--- config.mk ---
export PLATFORM = ihp-sg13g2
export DESIGN_NAME = control_unit
export DESIGN_NICKNAME = d
export VERILOG_FILES = /design/src/rtl/control_unit.sv
export SDC_FILE = /design/constraint.sdc
export NUM_CORES = 1
export LEC_CHECK = 0
export ABC_AREA = 1
export BUFFER_PORTS_ARGS = -buffer_cell sg13g2_buf_4
export CORE_AREA = 20 20 83 86
export CTS_CLUSTER_DIAMETER = 60
export CTS_CLUSTER_SIZE = 5
export DETAILED_ROUTE_END_ITERATION = 6
export DIE_AREA = 0 0 103 106
export HOLD_SLACK_MARGIN = 0.15
export SLEW_MARGIN = 5
export SYNTH_ARGS = -nofsm -noshare
export SYNTH_HDL_FRONTEND = slang
export SYNTH_SLANG_ARGS = --single-unit
--- constraint.sdc ---
create_clock -name clk -period 0.95 [get_ports clk]
set_clock_uncertainty 0.15 [all_clocks]
set_input_delay 0.0475 -clock clk [delete_from_list [all_inputs] [get_ports clk]]
set_output_delay 0.0475 -clock clk [all_outputs]
set_load 0.01 [all_outputs]
--- src/rtl/control_unit.sv ---
// Instruction sequencer for the X/Y/Z datapath: expands one instruction per start
// pulse into registered Tx/Ty/Tz/sel_ula command cycles with a busy/done/err handshake.
module control_unit (
  input  logic       clk,
  input  logic       rst,
  input  logic       start,
  input  logic [3:0] instr,
  input  logic [1:0] count,
  output logic [3:0] Tx,
  output logic [3:0] Ty,
  output logic [3:0] Tz,
  output logic [1:0] sel_ula,
  output logic       busy,
  output logic       done,
  output logic       err
);

  localparam logic [3:0] HOLD   = 4'b0000;
  localparam logic [3:0] LOAD   = 4'b0001;
  localparam logic [3:0] SHIFTR = 4'b0010;
  localparam logic [3:0] SHIFTL = 4'b0011;
  localparam logic [3:0] CLEAR  = 4'b0100;

  localparam logic [1:0] ULA_ADD   = 2'b00;
  localparam logic [1:0] ULA_SUB   = 2'b01;
  localparam logic [1:0] ULA_PASSX = 2'b10;
  localparam logic [1:0] ULA_PASSZ = 2'b11;

  localparam logic [3:0] OP_NOP = 4'b0000;
  localparam logic [3:0] OP_LDX = 4'b0001;
  localparam logic [3:0] OP_LDY = 4'b0010;
  localparam logic [3:0] OP_ADD = 4'b0011;
  localparam logic [3:0] OP_SUB = 4'b0100;
  localparam logic [3:0] OP_SHL = 4'b0101;
  localparam logic [3:0] OP_SHR = 4'b0110;
  localparam logic [3:0] OP_ACC = 4'b0111;
  localparam logic [3:0] OP_CLR = 4'b1000;

  typedef enum logic [1:0] {IDLE, EXEC, STEP2, FIN} state_t;

  state_t     state, next_state;
  logic [3:0] op;
  logic [1:0] rep, next_rep;
  logic [3:0] tx_n, ty_n, tz_n;
  logic [1:0] sel_n;
  logic       busy_n, done_n, err_n;

  // Outputs are registered from the current state, so each command appears one
  // cycle after the state that requests it and is cleared asynchronously by rst.
  always_ff @(posedge clk or posedge rst) begin
    if (rst) begin
      state   <= IDLE;
      op      <= OP_NOP;
      rep     <= 2'd0;
      Tx      <= HOLD;
      Ty      <= HOLD;
      Tz      <= HOLD;
      sel_ula <= ULA_ADD;
      busy    <= 1'b0;
      done    <= 1'b0;
      err     <= 1'b0;
    end else begin
      state   <= next_state;
      rep     <= next_rep;
      if (state == IDLE && start)
        op <= instr;
      Tx      <= tx_n;
      Ty      <= ty_n;
      Tz      <= tz_n;
      sel_ula <= sel_n;
      busy    <= busy_n;
      done    <= done_n;
      err     <= err_n;
    end
  end

  always_comb begin
    next_state = state;
    next_rep   = rep;
    tx_n       = HOLD;
    ty_n       = HOLD;
    tz_n       = HOLD;
    sel_n      = ULA_ADD;
    busy_n     = 1'b0;
    done_n     = 1'b0;
    err_n      = 1'b0;

    case (state)
      IDLE: begin
        if (start) begin
          next_rep   = count;
          next_state = EXEC;
        end
      end

      EXEC: begin
        busy_n = 1'b1;
        case (op)
          OP_LDX: tx_n = LOAD;
          OP_LDY: begin sel_n = ULA_PASSX; ty_n = LOAD; end
          OP_ADD: begin sel_n = ULA_ADD;   ty_n = LOAD; end
          OP_SUB: begin sel_n = ULA_SUB;   ty_n = LOAD; end
          OP_SHL: ty_n = SHIFTL;
          OP_SHR: ty_n = SHIFTR;
          OP_ACC: begin sel_n = ULA_ADD;   tz_n = LOAD; end
          OP_CLR: begin tx_n = CLEAR; ty_n = CLEAR; tz_n = CLEAR; end
          default: ;
        endcase

        // Shifts linger here so the same command repeats count+1 times.
        if ((op == OP_SHL || op == OP_SHR) && rep != 2'd0)
          next_rep = rep - 2'd1;
        else if (op == OP_ACC)
          next_state = STEP2;
        else
          next_state = FIN;
      end

      STEP2: begin
        busy_n     = 1'b1;
        sel_n      = ULA_PASSZ;
        ty_n       = LOAD;
        next_state = FIN;
      end

      FIN: begin
        busy_n     = 1'b1;
        done_n     = 1'b1;
        err_n      = (op > OP_CLR);
        next_state = IDLE;
      end

      default: next_state = IDLE;
    endcase
  end

endmodule

[After elaboration in Yosys (flattened, before gate mapping)]
Cells that the tools add are included.
Storage, ports and cells
  bits in registers: 25
  latch bits: 0
  RAM bits: 0
  ROM bits: 0
  input port bits: 9
  output and inout bits: 17
  logic and storage cells: 54
  memories kept: 0
Operators by class
  add/subtract/negate cells: 1
  $mul: 0
  divide/modulo/power cells: 0
  magnitude comparators: 1
  equal/unequal tests: 14
  shifts and indexed selects: 0
  mux-type cells: 18
  bitwise logic cells: 0
  reduce and logical (&&, ||, !) cells: 10
Operators by type and width (count)
  case mux 3 bit (2 select lines): 3
  equality test 4 x 3 -> 1 bit, second input constant: 4
  case mux 2 bit (2 select lines): 3
  case mux 3 bit (4 select lines): 1
  equality test 4 x 2 -> 1 bit, second input constant: 2
  2-to-1 mux 2 bit: 4
  case mux 2 bit (4 select lines): 1
  2-to-1 mux 3 bit: 2
  inequality test 2 bit, second input constant: 3
  OR reduction 3 bit: 2
  equality test 2 bit, second input constant: 2
  equality test 4 x 1 -> 1 bit, second input constant: 1
  equality test 4 bit, second input constant: 1
  greater-than comparator 4 bit, second input constant: 1
  2-to-1 mux 1 bit: 4
  nonzero test 2 bit: 2
  AND reduction 3 bit: 1
  equality test 2 x 1 -> 1 bit, second input constant: 1
  logical AND 1 bit: 2
  zero test 2 bit: 1
  AND reduction 2 bit: 1
  subtractor 2 x 1 -> 2 bit, second input constant: 1
  logical OR 1 bit: 1

[Depth between registers and ports, before layout]
Gate-level depths: netlist (run 1).
  depth after elaboration: 5
  mapped depth: 7
  depth with buffers taken out: 7

[Worst setup path after synthesis (run 1)]
No wires, ideal clock.
  kind: reg2reg
  start: reg state[1]
  end: reg rep[0]
  library setup time: 118 ps
  arrival: 604 ps
  required time: 682 ps
  slack: 78 ps
  cell stages (with the launch flop): 8
  buffers on the path: 0
  clock period less this slack: 872 ps
  path through: dfrbpq_1 -> inv_4 -> nand2_2 -> nor2_2 -> nand3_1 -> nand2_2 -> nand2_1 -> nand2_1
Between the ends
  word-level cells in the longest chain between the ends: 3
  elaborated cells between the ends (all ways): 7
  those cells by class: eq/ne (3); mux (1); reduce/logical (3)
RTL lines
  start: declaration: RTL line 41  | state_t state, next_state;
  start signal: assignment: RTL line 63  | state <= next_state;
  equality test 2 x 1 -> 1 bit / zero test 2 bit (equally long branches): RTL line 88  | case (state)
  inequality test 2 bit (no source line) / nonzero test 2 bit (equally long branches)
  AND reduction 3 bit (no source line)
  end signal: assignment: RTL line 64  | rep <= next_rep;
  end: declaration: RTL line 43  | logic [1:0] rep, next_rep;
Several ways; a longest one is shown, not always the timed one.
A chain may end at the register's enable or synchronous reset.

[Worst setup path after layout (run 1)]
Same ends and word-level chain as after synthesis.

==> results.py, run 1 <==
metrics = {
    "synth": {
        "synthTopCellsByArea": "dfrbpq_1 61%, nand2_1 5.5%, nor2_1 4.5%",
        "synth_top_area_share": 0.605,
        "synthDistinctLibCells": 22,
        "syn_area_per_cell_um2": 16.6,
        "synth_area_um2": 1460,
        "ys.warnings.count": 1,
        "synth_seq_cells": 18,
        "synthCells": 88,
        "yosysTopAreaCell": "dfrbpq_1",
        "yosysSeqAreaShare": 0.605,
    },
    "run": {
        "maxCapViolations": 0,
    },
    "placed_design": {
        "dp_hpwl_mm": 1.98,
        "globalplace.congestion": 0.504,
        "numPortBuffers": 20,
        "dp.cells": 113,
        "dpl-instance-area_um2": 1790,
    },
    "timing": {
        "rsz0062_at_grt": "yes",
        "worstMarginPinSlew_ps": 182,
        "timing.hold.ws_ps": 167,
        "fmax_mhz": 1060,
        "period_share": 0.992,
        "relSlewSlack": 0.927,
        "min_period_ps": 942,
        "slew_violations": 0,
        "finalSetupViolCount": 0,
        "hold_viol": 0,
        "drv_fanout": 0,
    },
    "layout": {
        "mostFrequentLayoutCell": "buf_4",
        "multi_input_area_um2": 428,
        "syn_to_final_growth_pct": 37.1,
        "diodes": 0,
        "num-nets-final": 139,
        "drive_gt1_frac": 0.292,
        "final_cell_mix": "21 x buf_4, 15 x dfrbpq_1, 13 x inv_1",
        "seq_area_um2": 887,
        "final_core_util": 0.529,
        "nFillCells": 224,
        "final_cell_area_um2": 2000,
        "instances_no_fill": 130,
    },
    "power": {
        "fin_total_pwr_mw": 2.59,
        "p_per_area_nw_per_um2": 1300,
        "ir_worst_vdd_mv": 6.88,
        "p_leak_nw": 123,
    },
    "die": {
        "dieArea_um2": 10900,
        "n_tap_cell": 0,
        "rows": 16,
        "die_y_um": 106,
        "die_w_um": 103,
        "io_pins": 26,
        "start_util": 0.386,
        "coreArea_um2": 3770,
    },
    "route": {
        "wl_metal2_mm": 1.33,
        "drt-vias-per-instance": 4.80,
        "metal3_wirelength_mm": 1.16,
        "drt_wl_total_mm": 2.54,
        "ant_nets": 0,
        "drt-pass1-iter-count": 4,
        "via_count": 624,
        "route.detailed.drc": 0,
        "drt_iter0_drc": 27,
        "post_drt_wl_per_cell_um": 19.6,
        "wl_metal4_um": 51,
    },
    "global_route": {
        "grt_max_degree": 9,
        "grt_pass1_wl_mm": 4.05,
        "antenna_found_initial": 0,
        "grtUsageTotal": 0.0355,
        "grt_overflow_total": 0,
        "grt_pass1_vias": 671,
    },
    "clock_tree": {
        "tritoncts": "done",
        "cts_root_buf": "buf_2",
        "clk_latency_ps": 180,
        "numClockSinks": 18,
        "numCtsBuffers": 5,
        "clk_pin_slew_ps": 60,
        "cts_buffer_depth": 2,
        "htreeDepth": 2,
    },
    "run_status": {
        "outcome": "finished clean",
    },
    "worst_hold_path": {
        "holdCritStartpoint": "state[0]$_DFFE_PP0P_",
        "min_to": "state[0]$_DFFE_PP0P_",
        "hold_depth": 1,
        "hp-class": "flip-flop to flip-flop",
    },
    "critical_path": {
        "r2r-end": "rep[0]$_DFFE_PP0P_",
        "cp_data_required_time_ps": 870,
        "r2r_start": "state[1]$_DFFE_PP0P_",
        "path_max_fanout": 4,
        "cp-start-kind": "flip-flop",
        "end_kind": "flip-flop",
        "reg2regPathDepth": 7,
        "crit_type": "flip-flop to flip-flop",
        "rrSetupSlack_ps": 8,
        "arrival_ps": 860,
    },
}
-- registers in the layout, indices dropped and copies added, names as in the netlist --
register  cells
rep           2
done          1
state         2
Tz            1
busy          1
Tx            2
err           1
sel_ula       2
Ty            2
op            4
-- timing repair --
item	CTS	global route
hold buffers	8	0
setup buffers	0	2
resized for setup	2	2
pin swaps	0	1
hold endpoints to repair	11	0
endpoints found under the setup margin	2	8
-- power by group --
| group | total [mW] | internal (mW) | switching, mW |
|---|---|---|---|
| Sequential | 1.54 | 1.43 | 0.113 |
| Clock | 0.267 | 0.111 | 0.156 |
| Combinational | 0.784 | 0.393 | 0.392 |
-- worst max-delay path by stage --
stage	to	start	slack (ps)
floorplan	rep[0]$_DFFE_PP0P_	state[1]$_DFFE_PP0P_	80
global placement	op[3]$_DFFE_PP0P_	state[0]$_DFFE_PP0P_	50
detailed placement	rep[0]$_DFFE_PP0P_	state[0]$_DFFE_PP0P_	20
CTS	rep[0]$_DFFE_PP0P_	op[1]$_DFFE_PP0P_	6
global route	rep[0]$_DFFE_PP0P_	state[1]$_DFFE_PP0P_	-40
finish	rep[0]$_DFFE_PP0P_	state[1]$_DFFE_PP0P_	8
-- synthesized netlist by cell type (all sizes together) --
cell type and count:
nor3 1, or2 1, and2 1, nand2b 1
buf 8, dfrbpq 18, o21ai 5, nor2b 1
a21oi 5, a22oi 2, nand3 3, xor2 2
tielo 1, inv 13, nand2 14, nor2 10
nor4 2
-- kinds of logic (layout without fill, tap and decap cells) --
logic type / Yosys count / in the layout / share of synthesized area
simple gates: 34 / 34 / 0.194
compound gates: 12 / 12 / 0.0772
other cells: 1 / 5 / 0.00498
buf+inv: 21 / 59 / 0.0984
xor+xnor: 2 / 2 / 0.0199
flops: 18 / 18 / 0.605
-- per-layer routing --
metal,part of all wire,up-vias,GRT usage
Metal1,-,360,-
Metal2,0.52,255,0.0869
Metal3,0.46,9,0.0592
Metal4,0.020,0,0
Metal5,0,-,0
-- cell type report --
cell class	count	share of cell area
inverters	13	0.0391
tie cells	5	0.0182
repair buffers	39	0.256
clock buffers	5	0.0227
clock inverters	2	0.00545
flip-flops and latches	18	0.444
multi-input cells	48	0.214
-- critical path, cell delays in order (launching register included) --
cell,delay [ps]
dfrbpq_2,210
inv_4,30
nand2_2,70
nor2_2,70
nand3_1,160
nand2_2,60
nand2_1,50
nand2_1,30
-- per-stage QoR --
| step | setup TNS (ps) | worst slack (ps) |
|---|---|---|
| global placement | 0 | 48.4 |
| global route | -136 | -44.7 |
| CTS | 0 | 5.57 |
| floorplan | 0 | 77.5 |
| detailed placement | 0 | 18.5 |
| finish | 0 | 8.01 |
No activity file was read; power rests on OpenSTA's default activity.
==> inputs of run 2 (changes only) <==
Settings changed: SETUP_SLACK_MARGIN from default to 0.1.
==> run 2 against run 1 <==
Hold slack got worse by 8.8 ps. Cell area up 2.2%. Global-route usage hardly changed. Clock power up 7.5%. Sequential cell count stayed put. The run now ends with negative setup slack unresolved. Sequential power about the same. Via count up 3.5%. Worst setup slack worse by 23 ps. Clock-buffer cell count increased by 1. Wire length rose by 2.2%.
==> results.py, run 2 (synthesis gave the netlist of run 1 again) <==
metrics = {
    "layout": {
        "mostFrequentLayoutCell": "buf_4",
        "final_core_util": 0.541,
        "drive_gt1_frac": 0.333,
        "final_cell_mix": "23 x buf_4, 14 x dfrbpq_1, 12 x inv_1",
        "nFillCells": 213,
        "largest_register_ffs": 4,
        "syn_to_final_growth_pct": 40.1,
        "diodes": 0,
        "final_cell_area_um2": 2040,
        "num-nets-final": 140,
        "regMostFlops": "op",
    },
    "global_route": {
        "grt_max_degree": 9,
        "grt_pass1_vias": 674,
        "grtUsageTotal": 0.0359,
        "grt_pass1_wl_mm": 4.11,
        "antenna_found_initial": 0,
        "grt_overflow_total": 0,
    },
    "worst_hold_path": {
        "min_to": "Tx[0]$_DFF_PP0_",
        "hp-class": "flip-flop to flip-flop",
        "hold_depth": 1,
        "holdCritStartpoint": "op[1]$_DFFE_PP0P_",
    },
    "clock_tree": {
        "numClockSinks": 18,
        "clk_pin_slew_ps": 60,
        "numCtsBuffers": 5,
        "htreeDepth": 2,
        "clk_latency_ps": 190,
        "cts_root_buf": "buf_2",
        "tritoncts": "done",
        "cts_buffer_depth": 2,
    },
    "route": {
        "ant_nets": 0,
        "wl_metal2_mm": 1.41,
        "top_layer": "Metal4",
        "metal3_wirelength_mm": 1.16,
        "post_drt_wl_per_cell_um": 19.7,
        "drt_iter0_drc": 35,
        "drt-pass1-iter-count": 4,
        "drt_wl_total_mm": 2.60,
        "route.detailed.drc": 0,
        "drt-vias-per-instance": 4.89,
        "wl_metal4_um": 22,
        "via_count": 646,
    },
    "critical_path": {
        "path_buf_inv": 1,
        "cp_slowest_cell": "dfrbpq_1",
        "path_cells": "inv_2 > nand2_2 > nor2_2 > nand3_1 > nand2_2 > nand2_1 > nand2_1",
        "cp_data_required_time_ps": 870,
        "rrSetupSlack_ps": -10,
        "crit_family": "simple AND/OR/NAND/NOR gates",
        "crit_type": "flip-flop to flip-flop",
        "cp-start-kind": "flip-flop",
        "path_max_fanout": 4,
        "reg2regPathDepth": 7,
        "crit_path_max_incr_delay_ps": 190,
        "r2r_start": "op[3]$_DFFE_PP0P_",
        "r2r-end": "rep[1]$_DFFE_PP0P_",
        "end_kind": "flip-flop",
        "arrival_ps": 880,
    },
    "die": {
        "rows": 16,
        "coreArea_um2": 3770,
        "io_pins": 26,
        "die_w_um": 103,
        "start_util": 0.386,
        "die_y_um": 106,
        "dieArea_um2": 10900,
        "n_tap_cell": 0,
    },
    "power": {
        "p_switching_uw": 694,
        "comb_power_share": 0.308,
        "ir_worst_vdd_mv": 11.5,
        "clock_power_share": 0.108,
        "swShare": 0.262,
        "p_leak_nw": 122,
        "p_int_mw": 1.96,
        "seqPwrFrac": 0.584,
        "p_per_area_nw_per_um2": 1300,
    },
    "placed_design": {
        "numPortBuffers": 20,
        "dp_hpwl_mm": 2.00,
        "dpl-instance-area_um2": 1770,
        "globalplace.congestion": 0.493,
    },
    "timing": {
        "min_period_ps": 965,
        "fin_tns_setup_ps": -25.1,
        "fmax_mhz": 1040,
        "finalSetupViolCount": 2,
        "rsz0062_at_grt": "yes",
        "worstMarginPinSlew_ps": 180,
        "fin_ws_ps": -14.6,
        "period_share": 1.02,
        "hold_viol": 0,
        "slew_violations": 0,
        "drv_fanout": 0,
        "relSlewSlack": 0.928,
    },
    "run": {
        "maxCapViolations": 0,
    },
    "run_status": {
        "outcome": "complete, but fails checks",
        "failed_checks": "negative setup slack",
    },
}
run 2: area by class of cell:
| type | count | area (µm²) | share of cell area |
|---|---|---|---|
| Sequential cell | 18 | 889 | 0.436 |
| Timing Repair Buffer | 40 | 530 | 0.260 |
| Multi-Input combinational cell | 48 | 443 | 0.217 |
| Inverter | 13 | 79.8 | 0.0391 |
| Clock buffer | 6 | 52.6 | 0.0258 |
| Tie cell | 5 | 36.3 | 0.0178 |
| Clock inverter | 2 | 10.9 | 0.00533 |
run 2: worst reg2reg max path, stage delays in order (launching register included):
cell	delay (ps)
dfrbpq_1	190
inv_2	40
nand2_2	70
nor2_2	70
nand3_1	150
nand2_2	80
nand2_1	50
nand2_1	30
run 2: per-stage QoR:
step	setup WS (ps)	std cells	total power, mW	hold WS [ps]
finish	-14.6	132	2.65	158
global route	-58.5	132	2.81	175
CTS	8.60	131	2.63	158
detailed placement	4.73	110	2.28	78.6
global placement	14.6	110	2.26	74.2
floorplan	85.0	92	1.97	5.13
run 2: repair_timing:
action / 4_1_cts / 5_1_grt
setup endpoints to repair: 9 / 30
hold buffers: 8 / 0
setup buffers: 5 / 1
hold endpoints to repair: 25 / 0
gates resized for setup: 3 / 8
pin swaps: 2 / 2
run 2: how the worst max path moves through the flow:
stage,to,slack (ps),cells after the start,from
2_1_floorplan,rep[0]$_DFFE_PP0P_,90,7,state[1]$_DFFE_PP0P_
3_3_place_gp,rep[0]$_DFFE_PP0P_,10,5,op[1]$_DFFE_PP0P_
3_5_place_dp,rep[0]$_DFFE_PP0P_,5,5,op[1]$_DFFE_PP0P_
4_1_cts,rep[0]$_DFFE_PP0P_,9,7,state[1]$_DFFE_PP0P_
5_1_grt,rep[0]$_DFFE_PP0P_,-60,7,state[1]$_DFFE_PP0P_
6_report,rep[1]$_DFFE_PP0P_,-10,7,op[3]$_DFFE_PP0P_
run 2: per-layer routing:
layer | vias up | GRT usage
Metal1 | 365 | -
Metal2 | 275 | 0.0924
Metal3 | 6 | 0.0566
Metal4 | 0 | 0
Metal5 | - | 0
run 2: power by group through the flow:
| stage | sequential [mW] | clock, mW | combinational (mW) |
|---|---|---|---|
| after global placement | 1.55 | 0 | 0.712 |
| after detailed placement | 1.56 | 0 | 0.719 |
| after floorplan | 1.56 | 0 | 0.406 |
| after CTS | 1.54 | 0.297 | 0.788 |
| final | 1.55 | 0.287 | 0.817 |
| after global routing | 1.57 | 0.328 | 0.917 |
==> inputs of run 3 (changes only) <==
Settings changed: SKIP_CTS_REPAIR_TIMING from default to 1.
==> run 3 against run 2 <==
Register-to-register slack worse by 40 ps. The run still ends with negative setup slack unresolved. Largest power group unchanged. Utilization increased by 2.8 points. Cell area rose by 5.2%. Highest routed layer unchanged. Largest cell class unchanged. Non-clock buffer count rose by 6. Critical endpoint unchanged.
==> results.py, run 3 (synthesis gave the netlist of run 1 again) <==
metrics = {
    "critical_path": {
        "path_buf_inv": 1,
        "reg2regPathDepth": 7,
        "cp_slowest_cell": "dfrbpq_2",
        "rrSetupSlack_ps": -60,
        "cp_num_cells": 7,
        "cp_data_required_time_ps": 870,
        "arrival_ps": 930,
        "end_kind": "flip-flop",
        "path_max_fanout": 3,
        "r2r_start": "state[1]$_DFFE_PP0P_",
        "crit_type": "flip-flop to flip-flop",
        "path_cells": "inv_4 > nand2_2 > nor2_2 > nand3_1 > nand2_2 > nand2_1 > nand2_1",
        "r2r-end": "rep[1]$_DFFE_PP0P_",
        "crit_path_max_incr_delay_ps": 220,
        "cp-start-kind": "flip-flop",
        "crit_family": "simple AND/OR/NAND/NOR gates",
    },
    "timing": {
        "slew_violations": 0,
        "worstMarginPinSlew_ps": 188,
        "relSlewSlack": 0.925,
        "fmax_mhz": 994,
        "rsz0062_at_grt": "yes",
        "hold_viol": 0,
        "finalSetupViolCount": 2,
        "timing.hold.ws_ps": 157,
        "fin_ws_ps": -55.8,
        "min_period_ps": 1010,
        "period_share": 1.06,
        "drv_fanout": 0,
    },
    "global_route": {
        "grt_pass1_vias": 647,
        "antenna_found_initial": 0,
        "grt_max_degree": 9,
        "grt_pass1_wl_mm": 3.92,
        "grt_overflow_total": 0,
        "grtUsageTotal": 0.0347,
    },
    "power": {
        "ir_worst_vdd_mv": 7.47,
        "p_per_area_nw_per_um2": 1290,
        "seqPwrFrac": 0.560,
        "swShare": 0.272,
        "comb_power_share": 0.337,
        "p_leak_nw": 119,
        "p_switching_uw": 756,
        "p_int_mw": 2.02,
        "clock_power_share": 0.104,
    },
    "run": {
        "maxCapViolations": 0,
    },
    "layout": {
        "syn_to_final_growth_pct": 47.4,
        "drive_gt1_frac": 0.413,
        "diodes": 0,
        "largest_register_ffs": 4,
        "regMostFlops": "op",
        "num-nets-final": 146,
        "nFillCells": 204,
        "instances_no_fill": 138,
        "final_cell_area_um2": 2150,
        "final_cell_mix": "20 x buf_4, 13 x dfrbpq_1, 13 x buf_1",
        "mostFrequentLayoutCell": "buf_4",
        "final_core_util": 0.569,
    },
    "route": {
        "wl_metal2_mm": 1.50,
        "post_drt_wl_per_cell_um": 20.0,
        "route.detailed.drc": 0,
        "drt-vias-per-instance": 4.97,
        "top_layer": "Metal4",
        "drt_iter0_drc": 38,
        "drt_wl_total_mm": 2.76,
        "wl_metal4_um": 42,
        "metal3_wirelength_mm": 1.22,
        "ant_nets": 0,
        "via_count": 686,
        "drt-pass1-iter-count": 4,
    },
    "die": {
        "dieArea_um2": 10900,
        "coreArea_um2": 3770,
        "rows": 16,
        "io_pins": 26,
        "die_w_um": 103,
        "n_tap_cell": 0,
        "start_util": 0.386,
        "die_y_um": 106,
    },
    "placed_design": {
        "dpl-instance-area_um2": 1770,
        "dp_hpwl_mm": 2.00,
        "numPortBuffers": 20,
        "dp.cells": 110,
        "globalplace.congestion": 0.493,
        "post-place-ws_ps": 4.73,
    },
    "clock_tree": {
        "numCtsBuffers": 5,
        "cts_buffer_depth": 2,
        "htreeDepth": 2,
        "clk_pin_slew_ps": 60,
        "tritoncts": "done",
        "clk_latency_ps": 190,
        "cts_root_buf": "buf_2",
        "numClockSinks": 18,
    },
    "worst_hold_path": {
        "min_to": "Tx[0]$_DFF_PP0_",
        "holdCritStartpoint": "op[1]$_DFFE_PP0P_",
        "hold_depth": 1,
        "hp-class": "flip-flop to flip-flop",
    },
    "run_status": {
        "failed_checks": "negative setup slack",
        "outcome": "complete, but fails checks",
    },
}
-- run 3: cell types whose count changed in the layout (fill, tap and decap cells not counted), sizes merged --
cell,delta
buf,+5
dlygate4sd3,+1
-- run 3: metal layers --
layer,global-route usage,vias to the layer above
Metal5,0,-
Metal1,-,374
Metal4,0,0
Metal3,0.0573,12
Metal2,0.0855,300
-- run 3: how the worst max path moves through the flow --
stage                               from                 end
floorplan           state[1]$_DFFE_PP0P_  rep[0]$_DFFE_PP0P_
detailed placement     op[1]$_DFFE_PP0P_  rep[0]$_DFFE_PP0P_
finish              state[1]$_DFFE_PP0P_  rep[1]$_DFFE_PP0P_
CTS                    op[1]$_DFFE_PP0P_  rep[0]$_DFFE_PP0P_
global route        state[1]$_DFFE_PP0P_  rep[0]$_DFFE_PP0P_
global placement       op[1]$_DFFE_PP0P_  rep[0]$_DFFE_PP0P_
-- run 3: final cells by class --
type / instances / area [µm²] / share of cell area
flip-flops and latches: 18 / 891 / 0.415
tie cells: 5 / 36.3 / 0.0169
repair buffers: 46 / 584 / 0.272
clock inverters: 2 / 10.9 / 0.00507
multi-input cells: 48 / 490 / 0.228
clock buffers: 6 / 52.6 / 0.0245
inverters: 13 / 83.5 / 0.0389
-- run 3: per-stage QoR --
step,power [mW],setup TNS (ps)
floorplan,1.97,0
global placement,2.26,0
detailed placement,2.28,0
CTS,2.56,-23.1
global route,2.94,-277
finish,2.78,-104
-- run 3: power by group through the flow --
| stage | Clock (mW) | Sequential (mW) | Combinational (mW) |
|---|---|---|---|
| global placement | 0 | 1.55 | 0.712 |
| floorplan | 0 | 1.56 | 0.406 |
| CTS | 0.297 | 1.54 | 0.725 |
| detailed placement | 0 | 1.56 | 0.719 |
| finish | 0.288 | 1.55 | 0.935 |
| global route | 0.328 | 1.57 | 1.04 |
